[config.mk]
export PLATFORM = asap7
export DESIGN_NAME = axis_pattern_gen
export DESIGN_NICKNAME = d
export VERILOG_FILES = /design/src/rtl/axis_pattern_gen.sv
export SDC_FILE = /design/constraint.sdc
export NUM_CORES = 1
export LEC_CHECK = 0
export BUFFER_PORTS_ARGS = -buffer_cell BUFx4_ASAP7_75t_R
export CORE_MARGIN = 1
export CORE_UTILIZATION = 55
export CORNER = TC
export CTS_BUF_LIST = BUFx4_ASAP7_75t_R BUFx8_ASAP7_75t_R BUFx16f_ASAP7_75t_R
export DETAILED_ROUTE_END_ITERATION = 8
export GPL_ROUTABILITY_DRIVEN = 0
export PLACE_DENSITY = 0.85
export SYNTH_ARGS = -nofsm -noshare
export SYNTH_HDL_FRONTEND = slang
export SYNTH_SLANG_ARGS = --single-unit
[constraint.sdc]
# times in ps, capacitances in fF
create_clock -name i_axis_clk -period 1750 [get_ports i_axis_clk]
set_input_delay 350 -clock i_axis_clk [delete_from_list [all_inputs] [get_ports i_axis_clk]]
set_output_delay 350 -clock i_axis_clk [all_outputs]
set_load 2 [all_outputs]
[src/rtl/axis_pattern_gen.sv]
// AXI-Stream test-pattern generator: emits runs of packets with a selectable data
// pattern, optional inter-packet gap, and abort that only takes effect at packet boundaries.
module axis_pattern_gen #(
   parameter int AXIS_DATA_WIDTH = 32,
   parameter int LEN_WIDTH       = 16
) (
   input  logic                       i_axis_clk,
   input  logic                       i_axis_rst,
   input  logic                       i_start,
   input  logic                       i_abort,
   input  logic [1:0]                 i_pattern_sel,
   input  logic [AXIS_DATA_WIDTH-1:0] i_seed,
   input  logic [LEN_WIDTH-1:0]       i_packet_len,
   input  logic [LEN_WIDTH-1:0]       i_packet_count,
   input  logic [LEN_WIDTH-1:0]       i_gap,
   output logic                       o_axis_out_tuser,
   output logic                       o_axis_out_tvalid,
   input  logic                       i_axis_out_tready,
   output logic                       o_axis_out_tlast,
   output logic [AXIS_DATA_WIDTH-1:0] o_axis_out_tdata,
   output logic                       o_busy,
   output logic                       o_done,
   output logic [31:0]                o_packets_sent,
   output logic [1:0]                 o_state
);

   // Stream handshake: a beat moves only when tvalid and tready are both high; while
   // tvalid=1 and tready=0, tdata/tuser/tlast hold and tvalid stays high.
   typedef enum logic [1:0] {
      S_IDLE = 2'd0,
      S_SEND = 2'd1,
      S_GAP  = 2'd2
   } state_t;

   state_t                     state_q, state_d;
   logic [1:0]                 sel_q, sel_d;
   logic [AXIS_DATA_WIDTH-1:0] seed_q, seed_d;
   logic [LEN_WIDTH-1:0]       len_q, len_d;
   logic [LEN_WIDTH-1:0]       count_q, count_d;
   logic [LEN_WIDTH-1:0]       gap_q, gap_d;
   logic [LEN_WIDTH-1:0]       idx_q, idx_d;
   logic [AXIS_DATA_WIDTH-1:0] gbeat_q, gbeat_d;
   logic [LEN_WIDTH-1:0]       pkt_num_q, pkt_num_d;
   logic [7:0]                 pkt_lo_q, pkt_lo_d;
   logic [LEN_WIDTH-1:0]       gap_cnt_q, gap_cnt_d;
   logic                       abort_q, abort_d;
   logic                       done_q, done_d;
   logic [31:0]                sent_q, sent_d;

   logic                       tvalid;
   logic                       beat_hs;
   logic                       last_beat;
   logic                       abort_now;
   logic                       more_pkts;
   logic [LEN_WIDTH:0]         pkt_next_ext;
   logic [LEN_WIDTH+7:0]       p2_cat;
   logic [AXIS_DATA_WIDTH-1:0] pattern;

   assign tvalid       = (state_q == S_SEND);
   assign beat_hs      = tvalid & i_axis_out_tready;
   assign last_beat    = (idx_q == (len_q - LEN_WIDTH'(1)));
   assign abort_now    = abort_q | i_abort;
   assign pkt_next_ext = {1'b0, pkt_num_q} + (LEN_WIDTH+1)'(1);
   // A zero packet count means run until aborted.
   assign more_pkts    = (count_q == '0) || (pkt_next_ext < {1'b0, count_q});
   assign p2_cat       = {pkt_lo_q, idx_q};

   always_comb begin
      pattern = seed_q;
      case (sel_q)
         2'd0:    pattern = seed_q + AXIS_DATA_WIDTH'(idx_q);
         2'd1:    pattern = seed_q + gbeat_q;
         2'd2:    pattern = AXIS_DATA_WIDTH'(p2_cat);
         default: pattern = seed_q;
      endcase
   end

   always_comb begin
      state_d   = state_q;
      sel_d     = sel_q;
      seed_d    = seed_q;
      len_d     = len_q;
      count_d   = count_q;
      gap_d     = gap_q;
      idx_d     = idx_q;
      gbeat_d   = gbeat_q;
      pkt_num_d = pkt_num_q;
      pkt_lo_d  = pkt_lo_q;
      gap_cnt_d = gap_cnt_q;
      abort_d   = abort_q;
      done_d    = 1'b0;
      sent_d    = sent_q;

      case (state_q)
         S_IDLE: begin
            if (i_start) begin
               state_d   = S_SEND;
               sel_d     = i_pattern_sel;
               seed_d    = i_seed;
               len_d     = (i_packet_len == '0) ? LEN_WIDTH'(1) : i_packet_len;
               count_d   = i_packet_count;
               gap_d     = i_gap;
               idx_d     = '0;
               gbeat_d   = '0;
               pkt_num_d = '0;
               pkt_lo_d  = '0;
               gap_cnt_d = '0;
               // Abort coinciding with start limits the run to one packet.
               abort_d   = i_abort;
               sent_d    = '0;
            end
         end

         S_SEND: begin
            if (i_abort) begin
               abort_d = 1'b1;
            end
            if (beat_hs) begin
               gbeat_d = gbeat_q + AXIS_DATA_WIDTH'(1);
               if (last_beat) begin
                  idx_d     = '0;
                  pkt_num_d = pkt_num_q + LEN_WIDTH'(1);
                  pkt_lo_d  = pkt_lo_q + 8'd1;
                  sent_d    = (sent_q == 32'hFFFF_FFFF) ? sent_q : sent_q + 32'd1;
                  if (abort_now || !more_pkts) begin
                     state_d = S_IDLE;
                     done_d  = 1'b1;
                     abort_d = 1'b0;
                  end else if (gap_q != '0) begin
                     state_d   = S_GAP;
                     gap_cnt_d = gap_q;
                  end
               end else begin
                  idx_d = idx_q + LEN_WIDTH'(1);
               end
            end
         end

         S_GAP: begin
            if (abort_now) begin
               state_d   = S_IDLE;
               done_d    = 1'b1;
               abort_d   = 1'b0;
               gap_cnt_d = '0;
            end else if (gap_cnt_q <= LEN_WIDTH'(1)) begin
               state_d   = S_SEND;
               gap_cnt_d = '0;
            end else begin
               gap_cnt_d = gap_cnt_q - LEN_WIDTH'(1);
            end
         end

         default: begin
            state_d = S_IDLE;
         end
      endcase
   end

   always_ff @(posedge i_axis_clk or negedge i_axis_rst) begin
      if (!i_axis_rst) begin
         state_q   <= S_IDLE;
         sel_q     <= '0;
         seed_q    <= '0;
         len_q     <= '0;
         count_q   <= '0;
         gap_q     <= '0;
         idx_q     <= '0;
         gbeat_q   <= '0;
         pkt_num_q <= '0;
         pkt_lo_q  <= '0;
         gap_cnt_q <= '0;
         abort_q   <= 1'b0;
         done_q    <= 1'b0;
         sent_q    <= '0;
      end else begin
         state_q   <= state_d;
         sel_q     <= sel_d;
         seed_q    <= seed_d;
         len_q     <= len_d;
         count_q   <= count_d;
         gap_q     <= gap_d;
         idx_q     <= idx_d;
         gbeat_q   <= gbeat_d;
         pkt_num_q <= pkt_num_d;
         pkt_lo_q  <= pkt_lo_d;
         gap_cnt_q <= gap_cnt_d;
         abort_q   <= abort_d;
         done_q    <= done_d;
         sent_q    <= sent_d;
      end
   end

   // Outputs are gated by tvalid so the bus reads all-zero whenever nothing is offered.
   assign o_axis_out_tvalid = tvalid;
   assign o_axis_out_tuser  = tvalid & (idx_q == '0);
   assign o_axis_out_tlast  = tvalid & last_beat;
   assign o_axis_out_tdata  = tvalid ? pattern : '0;
   assign o_busy            = (state_q != S_IDLE);
   assign o_done            = done_q;
   assign o_packets_sent    = sent_q;
   assign o_state           = state_q;

endmodule

==> results of run 1 <==
-- cell usage after synthesis (60+ instances only) --
master and instances:
DFFASRHQNx1 206, BUFx2 106, OR2x2 60, XNOR2x2 63, INVx1 157, AO21x1 205, NAND2x1 85, AND3x1 99
OR3x1 94, AND2x2 107, NOR2x1 86, OA21x2 60
-- worst max-delay path by stage --
stage / from / to / cells past startpoint
2_1_floorplan: sel_q[1] / o_axis_out_tdata[30] / 14
3_3_place_gp: sel_q[1] / o_axis_out_tdata[28] / 14
3_5_place_dp: sel_q[1] / o_axis_out_tdata[28] / 14
4_1_cts: sel_q[1] / o_axis_out_tdata[28] / 14
5_1_grt: sel_q[1] / o_axis_out_tdata[28] / 14
6_report: sel_q[1] / o_axis_out_tdata[28] / 14
-- worst register-to-register path: stages (launching register included) --
cell and delay [ps]:
DFFASRHQNx1 151, NAND3x1 96, OA31x2 78, OR5x1 67, OR4x1 60, OR3x1 44
OR2x2 31, OR3x1 42, OR3x1 41, OR2x2 34, XOR2x2 37, AND2x2 20
-- power groups by stage --
| stage | registers (mW) | clock network (mW) | logic (mW) |
|---|---|---|---|
| 2_1_floorplan | 0.198 | 0 | 0.429 |
| 3_3_place_gp | 0.215 | 0 | 0.479 |
| 3_5_place_dp | 0.216 | 0 | 0.485 |
| 4_1_cts | 0.214 | 0.123 | 0.486 |
| 5_1_grt | 0.217 | 0.128 | 0.508 |
| 6_report | 0.215 | 0.121 | 0.489 |
-- sequential cells by signal, indices dropped and copies added (netlist names) --
name            flops
gbeat_q            32
o_packets_sent     32
seed_q             32
count_q            16
gap_cnt_q          16
gap_q              16
idx_q              16
len_q              16
pkt_num_q          16
pkt_lo_q            8
o_state             2
sel_q               2
abort_q             1
o_done              1
-- layout make-up --
class	count	area, µm²	area share [%]
Multi-Input combinational cell	1281	135	52.5
Sequential cell	206	78.1	30.4
Timing Repair Buffer	168	17.0	6.61
Tie cell	206	9.01	3.50
Inverter	157	6.91	2.69
Clock buffer	37	5.96	2.32
Tap cell	150	4.37	1.70
Clock inverter	12	0.889	0.346
-- logic make-up (layout without fill, tap and decap cells) --
| family | after synthesis | count (layout) | share of synthesized area (%) |
|---|---|---|---|
| AOI/OAI and AO/OA | 486 | 486 | 23.4 |
| xor gates and xnor gates | 101 | 101 | 7.10 |
| adders and majority gates | 22 | 22 | 1.30 |
| buffers and inverters | 267 | 374 | 6.61 |
| DFF | 206 | 206 | 34.2 |
| other | 1 | 206 | 0.0192 |
| and+or+nand+nor | 672 | 672 | 27.3 |
-- routing by layer --
layer | GRT usage, % | vias to the layer above
M3 | 25.2 | 1367
M6 | 0 | 0
M2 | 28.1 | 9691
M5 | 2.11 | 0
M4 | 2.68 | 159
M7 | 0 | -
M1 | - | 6578
==> flow_summary.toml, run 1 <==
[outcome]
status = "complete, no violations"

[sta]
finalCritPeriodShare_pct = 69.7
hold_ws_ps = 60.8
min_period_ps = 1220
worst_pin_slew_ps = 257
final_max_slew_viol_count = 0
setup_viol = 0
fin_setup_tns_ps = 0
skew_ps = 7.78
finalHoldViolCount = 0
rsz0062_at_grt = "false"
fmax_mhz = 819
slew-limit-headroom_pct = 19.6
setup_ws_ps = 530

[yosys]
ys_seq_area_share_pct = 34.2
ys_ff_latch = 206
yosys_most_used_dff = "DFFASRHQNx1"
synth_cells = 1755
synth_warnings = 1
synth_area_leaders = "DFFASRHQNx1, AO21x1, XNOR2x2, AND2x2, AND3x1"
yosysTopAreaCellShare_pct = 34.2
synth_area_um2 = 228
async_flop_share_pct = 100
syn-mean-instance-area_um2 = 0.130
synth_top_area_cell = "DFFASRHQNx1"
synth.distinct_cells = 45

[cts]
root_buffer = "BUFx4"
path_clk_slew_ps = 16
cts_buffers = 27
cts_max_path_buffers = 3
cts_setup_buffers = 0
clock_latency_ps = 104
cts_resized = 0
clock_sinks = 206
ctsHoldBuffers = 0
h-tree-depth = 1
cts_tree = "built"

[global_route]
grt_usage_pct = 11.9
grt_max_degree = 78
grt_pass1_wl_um = 8060
grt_pass1_vias = 16200
globalRouteOverflowTotal = 0

[setup_path]
crit_path_start_kind = "flip-flop"
critical_path_class = "flip-flop to primary output"
cpPeakStageDelay_ps = 91
crit_slowest_cell = "INVx2"
reg2reg_depth = 11
crit_buf_inv = 4
cp-end-kind = "primary output"
required_ps = 1400
r2r-end = "gbeat_q[30]"
cp_top_family = "buffers and inverters"
reg2reg_setup_slack_ps = 1028
cp_cell_sequence = "BUFx3 -> INVx2 -> BUFx3 -> OA211x2 -> OR4x1 -> OR3x1 -> OR4x1 -> AND3x1 -> OR3x1 -> AO21x1 -> AO31x2 -> OA211x2 -> OA31x2 -> BUFx4"
crit_path_max_fanout = 63
worstPathArrival_ps = 870
r2r-start = "o_state[0]"

[die]
core_um2 = 411
io_pins = 158
start_util_pct = 55.5
die-area_um2 = 500
rows = 75
die_w_um = 22.4
die_y_um = 22.4

[power_and_ir_drop]
swShare_pct = 43.3
p_leak_nw = 198
p_seq_share_pct = 26.0
p_int_mw = 0.468
peakVddDrop_mv = 1.27
switching_power_mw = 0.357
pwr-share-comb_pct = 59.3
p_per_area_mw_per_mm2 = 3210
total_power_mw = 0.825
p_clk_share_pct = 14.7

[placed_design]
io_buffers = 157
preCtsSetupSlack_ps = 679
post-place-cells = 2168
placed_area_um2 = 250
dp_hpwl_um = 3670

[layout]
area_growth_pct = 12.7
antennaDiodeCount = 0
fill_cells = 2102
final_cell_mix = "DFFASRHQNx1, TIEHIx1, AO21x1"
fin_util_pct = 62.5
final_cells = 2217
layout-drive-gt1-share_pct = 31.4
fin_area_um2 = 257
nets = 2135

[job]
drv_cap = 0

[routing]
via_per_inst = 8.03
via_count = 17800
drt_pre_antenna_iters = 4
route.m4.wl_um = 657
routedLengthm2_um = 1700
wl_um = 5080
wl_per_cell_um = 2.29
ant_nets = 0
dr.max_layer_used = "M5"
route.m3.wl_um = 2580
drtIter0Drc = 427
drcViolationCount = 0

[min_path]
min_to = "o_packets_sent[28]"
hold_path_depth = 1
min_path_type = "flip-flop to flip-flop"
worstHoldStart = "o_packets_sent[28]"
Note: power is estimated with default switching activity, not from simulation.
==> inputs of run 2 (changes only) <==
- PLACE_DENSITY: 0.85 -> 0.88
- clock period: 1750 -> 1038 ps (I/O delays scaled with it)
==> flow_summary.toml, run 2 (synthesis results as in run 1) <==
[setup_path]
reg2reg_setup_slack_ps = 384
r2r-start = "o_packets_sent[0]"
cpPeakStageDelay_ps = 125
critical_path_class = "flip-flop to primary output"
cp-endpoint = "o_axis_out_tdata[30]"
required_ps = 830
cp-end-kind = "primary output"
startpoint = "sel_q[1]"
worstPathArrival_ps = 716
cp_cell_sequence = "BUFx3 -> NAND2x1 -> OR3x1 -> AND3x1 -> NAND3x1 -> OR4x1 -> OR3x1 -> AO21x1 -> OA211x2 -> OR4x1 -> BUFx4"
reg2reg_depth = 11
crit_slowest_cell = "NAND2x1"
crit_path_max_fanout = 62
crit_path_start_kind = "flip-flop"
r2r-end = "o_packets_sent[24]"

[routing]
via_count = 17900
route.m4.wl_um = 611
drtIter0Drc = 470
wl_um = 5040
routedLengthm2_um = 1690
dr.max_layer_used = "M6"
drcViolationCount = 0
drt_pre_antenna_iters = 4
ant_nets = 0
route.m3.wl_um = 2610
via_per_inst = 8.06
wl_per_cell_um = 2.27

[placed_design]
io_buffers = 157
dp_hpwl_um = 3630
preCtsSetupSlack_ps = 242
placed_area_um2 = 251

[layout]
regArea_um2 = 78.1
fill_cells = 2041
area_growth_pct = 12.8
final_cell_mix = "DFFASRHQNx1, TIEHIx1, AO21x1"
layout-drive-gt1-share_pct = 31.5
nets = 2136
fin_area_um2 = 257
fin_util_pct = 62.6
antennaDiodeCount = 0
multiInputGateArea_um2 = 135

[cts]
cts_resized = 0
clock_sinks = 206
root_buffer = "BUFx4"
cts_max_path_buffers = 3
clock_latency_ps = 106
cts_setup_buffers = 0
h-tree-depth = 1
ctsHoldBuffers = 0
cts_buffers = 27
cts_tree = "built"
path_clk_slew_ps = 16

[sta]
setup_ws_ps = 114
fmax_mhz = 1080
min_period_ps = 924
setup_viol = 0
hold_ws_ps = 61.2
final_max_slew_viol_count = 0
fin_setup_tns_ps = 0
rsz0062_at_grt = "false"
finalCritPeriodShare_pct = 89.0
finalHoldViolCount = 0
worst_pin_slew_ps = 308
skew_ps = 10.8
slew-limit-headroom_pct = 3.68

[min_path]
min_path_type = "flip-flop to flip-flop"
worstHoldStart = "o_packets_sent[28]"

[die]
die_w_um = 22.4
io_pins = 158
die-area_um2 = 500
core_um2 = 411
start_util_pct = 55.5
die_y_um = 22.4
rows = 75

[global_route]
globalRouteOverflowTotal = 0
grt_pass1_vias = 16300
grt_pass1_wl_um = 7990
grt_usage_pct = 11.8
grt_max_degree = 109

[outcome]
status = "complete, no violations"

[power_and_ir_drop]
p_leak_nw = 198
p_per_area_mw_per_mm2 = 5390
peakVddDrop_mv = 2.79

[job]
drv_cap = 0
[run 2: changes by cell type in the layout (fill, tap and decap cells not counted)]
cell,before,now
BUFx4,163,165
BUFx3,11,9
INVx2,10,9
INVx3,1,3
INVx4,2,0
INVx6,2,1
BUFx6f,0,3
[run 2: per-stage QoR]
step | power, mW | instances
3_3_place_gp | 1.17 | 2169
5_1_grt | 1.44 | 2218
2_1_floorplan | 1.06 | 1960
3_5_place_dp | 1.18 | 2169
4_1_cts | 1.38 | 2218
6_report | 1.39 | 2218
[run 2: area by class of cell]
| type | count | area share [%] |
|---|---|---|
| multi-input cells | 1281 | 52.4 |
| flip-flops and latches | 206 | 30.3 |
| repair buffers | 169 | 6.71 |
| tie cells | 206 | 3.50 |
| inverters | 157 | 2.68 |
| clock buffers | 39 | 2.40 |
| well taps | 150 | 1.70 |
| clock inverters | 10 | 0.266 |
[run 2: routing by layer]
metal | vias to the layer above | GRT usage [%]
M7 | - | 0
M6 | 0 | 0
M5 | 2 | 1.90
M4 | 138 | 2.64
M3 | 1310 | 25.3
M2 | 9852 | 27.3
M1 | 6580 | -
[run 2: worst min-delay path by stage]
stage,endpoint,slack (ps),cells after the start
floorplan,o_packets_sent[28],58,1
global placement,o_packets_sent[28],59,1
detailed placement,o_packets_sent[28],62,1
CTS,o_packets_sent[28],61,1
global route,o_packets_sent[28],63,1
finish,o_packets_sent[28],61,1
[run 2: report_power, final]
part           internal, mW  leakage, nW  total [mW]  switching, mW
combinational         0.409          157       0.829          0.420
sequential            0.267         31.9       0.355         0.0871
clock                 0.115         8.93       0.205         0.0898
total                 0.792          198        1.39          0.596
[run 2: worst max-delay path: cells and delay by family, from the launching register on]
kind / cells / cell delay [ps]
buffers and inverters: 2 / 99
DFF: 1 / 65
AOI/OAI and AO/OA: 2 / 81
and+or+nand+nor: 7 / 347
==> inputs of run 3 (changes only) <==
- PLACE_DENSITY: 0.88 -> 0.76
==> flow_summary.toml, run 3 (synthesis results as in run 1) <==
[setup_path]
cp-end-kind = "primary output"
crit_slowest_cell = "NAND2x1"
required_ps = 830
crit_buf_inv = 2
reg2reg_setup_slack_ps = 387
cp_common_cell = "OR3x1"
crit_path_start_kind = "flip-flop"
worstPathArrival_ps = 715
critical_path_class = "flip-flop to primary output"
cpPeakStageDelay_ps = 127
cp_cell_sequence = "BUFx3 -> NAND2x1 -> OR3x1 -> AND3x1 -> NAND3x1 -> OR4x1 -> OR3x1 -> AO21x1 -> AO31x2 -> OA211x2 -> OA31x2 -> BUFx4"
crit_path_max_fanout = 62
cp_top_family = "simple AND/OR/NAND/NOR gates"

[cts]
cts_setup_buffers = 0
root_buffer = "BUFx4"
clock_sinks = 206
cts_resized = 0
cts_max_path_buffers = 3
cts_tree = "built"
clock_latency_ps = 102
h-tree-depth = 1
ctsHoldBuffers = 0
cts_buffers = 27
path_clk_slew_ps = 16

[power_and_ir_drop]
peakVddDrop_mv = 2.33
swShare_pct = 42.8
p_leak_nw = 199
p_per_area_mw_per_mm2 = 5410
p_int_mw = 0.798
total_power_mw = 1.39
switching_power_mw = 0.596
p_seq_share_pct = 25.4
pwr-share-comb_pct = 59.6
p_clk_share_pct = 15.0

[placed_design]
preCtsSetupSlack_ps = 234
io_buffers = 157
post-place-cells = 2168
dp_hpwl_um = 3620
placed_area_um2 = 251

[die]
die_y_um = 22.4
die_w_um = 22.4
start_util_pct = 55.5
die-area_um2 = 500
io_pins = 158
rows = 75
core_um2 = 411

[global_route]
grt_usage_pct = 12.0
busiest_layer = "M2"
grt_use_m2_pct = 28.6
grtUsagem3_pct = 25.6
grt_pass1_vias = 16100
globalRouteOverflowTotal = 0
grt_max_degree = 137
grt_pass1_wl_um = 8040
use_m4_pct = 2.18

[routing]
via_per_inst = 7.92
drcViolationCount = 0
drt_pre_antenna_iters = 4
drtIter0Drc = 538
ant_nets = 0
wl_per_cell_um = 2.30
via_count = 17500
wl_um = 5090

[layout]
layout-drive-gt1-share_pct = 31.4
fill_cells = 2170
area_growth_pct = 13.1
fin_area_um2 = 258
final_cell_mix = "DFFASRHQNx1, TIEHIx1, AO21x1"
antennaDiodeCount = 0
nets = 2136
final_cells = 2215

[sta]
min_period_ps = 923
slew-limit-headroom_pct = 35.3
final_max_slew_viol_count = 0
skew_ps = 7.72
fin_setup_tns_ps = 0
fmax_mhz = 1080
rsz0062_at_grt = "false"
finalCritPeriodShare_pct = 88.9
setup_ws_ps = 115
finalHoldViolCount = 0
setup_viol = 0
worst_pin_slew_ps = 207

[min_path]
min_path_type = "flip-flop to flip-flop"

[job]
drv_cap = 0

[outcome]
status = "complete, no violations"
-- run 3: cell types whose count changed in the layout (fill, tap and decap cells not counted), sizes merged --
cell  before  now
BUF      208  212
INV      167  160
-- run 3: per-stage QoR --
step / hold slack (ps) / utilization, %
final: 62.3 / 62.7
after global placement: 60.2 / 61.0
after CTS: 61.3 / 62.6
after global routing: 64.4 / 62.7
after detailed placement: 60.9 / 61.0
after floorplan: 57.8 / -
-- run 3: worst reg2reg max path, delay by kind of cell, from the launching register on --
kind | cells | stage delay (ps)
AO/OA/AOI/OAI | 1 | 48
XOR/XNOR | 1 | 35
buffers and inverters | 1 | 82
flip-flops | 1 | 128
AND/OR/NAND/NOR | 8 | 340
-- run 3: cell type report --
cell class                 instances  area, µm²  area share [%]
multi-input combinational       1281        135            52.3
sequential                       206       78.1            30.3
timing repair buffer             169       17.7            6.87
tie                              206       9.01            3.49
inverter                         157       6.91            2.68
clock buffer                      43       6.65            2.58
tap                              150       4.37            1.70
clock inverter                     3      0.262           0.102
-- run 3: power by group through the flow --
stage	registers [mW]	clock network (mW)	logic (mW)
finish	0.354	0.209	0.832
global route	0.359	0.220	0.867
CTS	0.353	0.211	0.829
detailed placement	0.357	0	0.827
global placement	0.356	0	0.819
floorplan	0.334	0	0.723
-- run 3: worst paths after layout --
check | from | to | cells after the start
max in group asynchronous | i_axis_rst | seed_q[23] | 3
max | sel_q[1] | o_axis_out_tdata[28] | 12
min in group asynchronous | i_axis_rst | len_q[8] | 1
min | o_packets_sent[28] | o_packets_sent[28] | 1
max reg2reg | o_state[1] | gbeat_q[30] | 11
min reg2reg | o_packets_sent[28] | o_packets_sent[28] | 1
-- run 3: metal layers --
metal / part of all wire, % / routed length, µm / up-vias
M3: 51 / 2610 / 1080
M6: 0 / 0 / 0
M2: 36 / 1850 / 9750
M1: - / - / 6578
M7: 0 / 0 / -
M4: 10 / 517 / 137
M5: 2.2 / 112 / 0
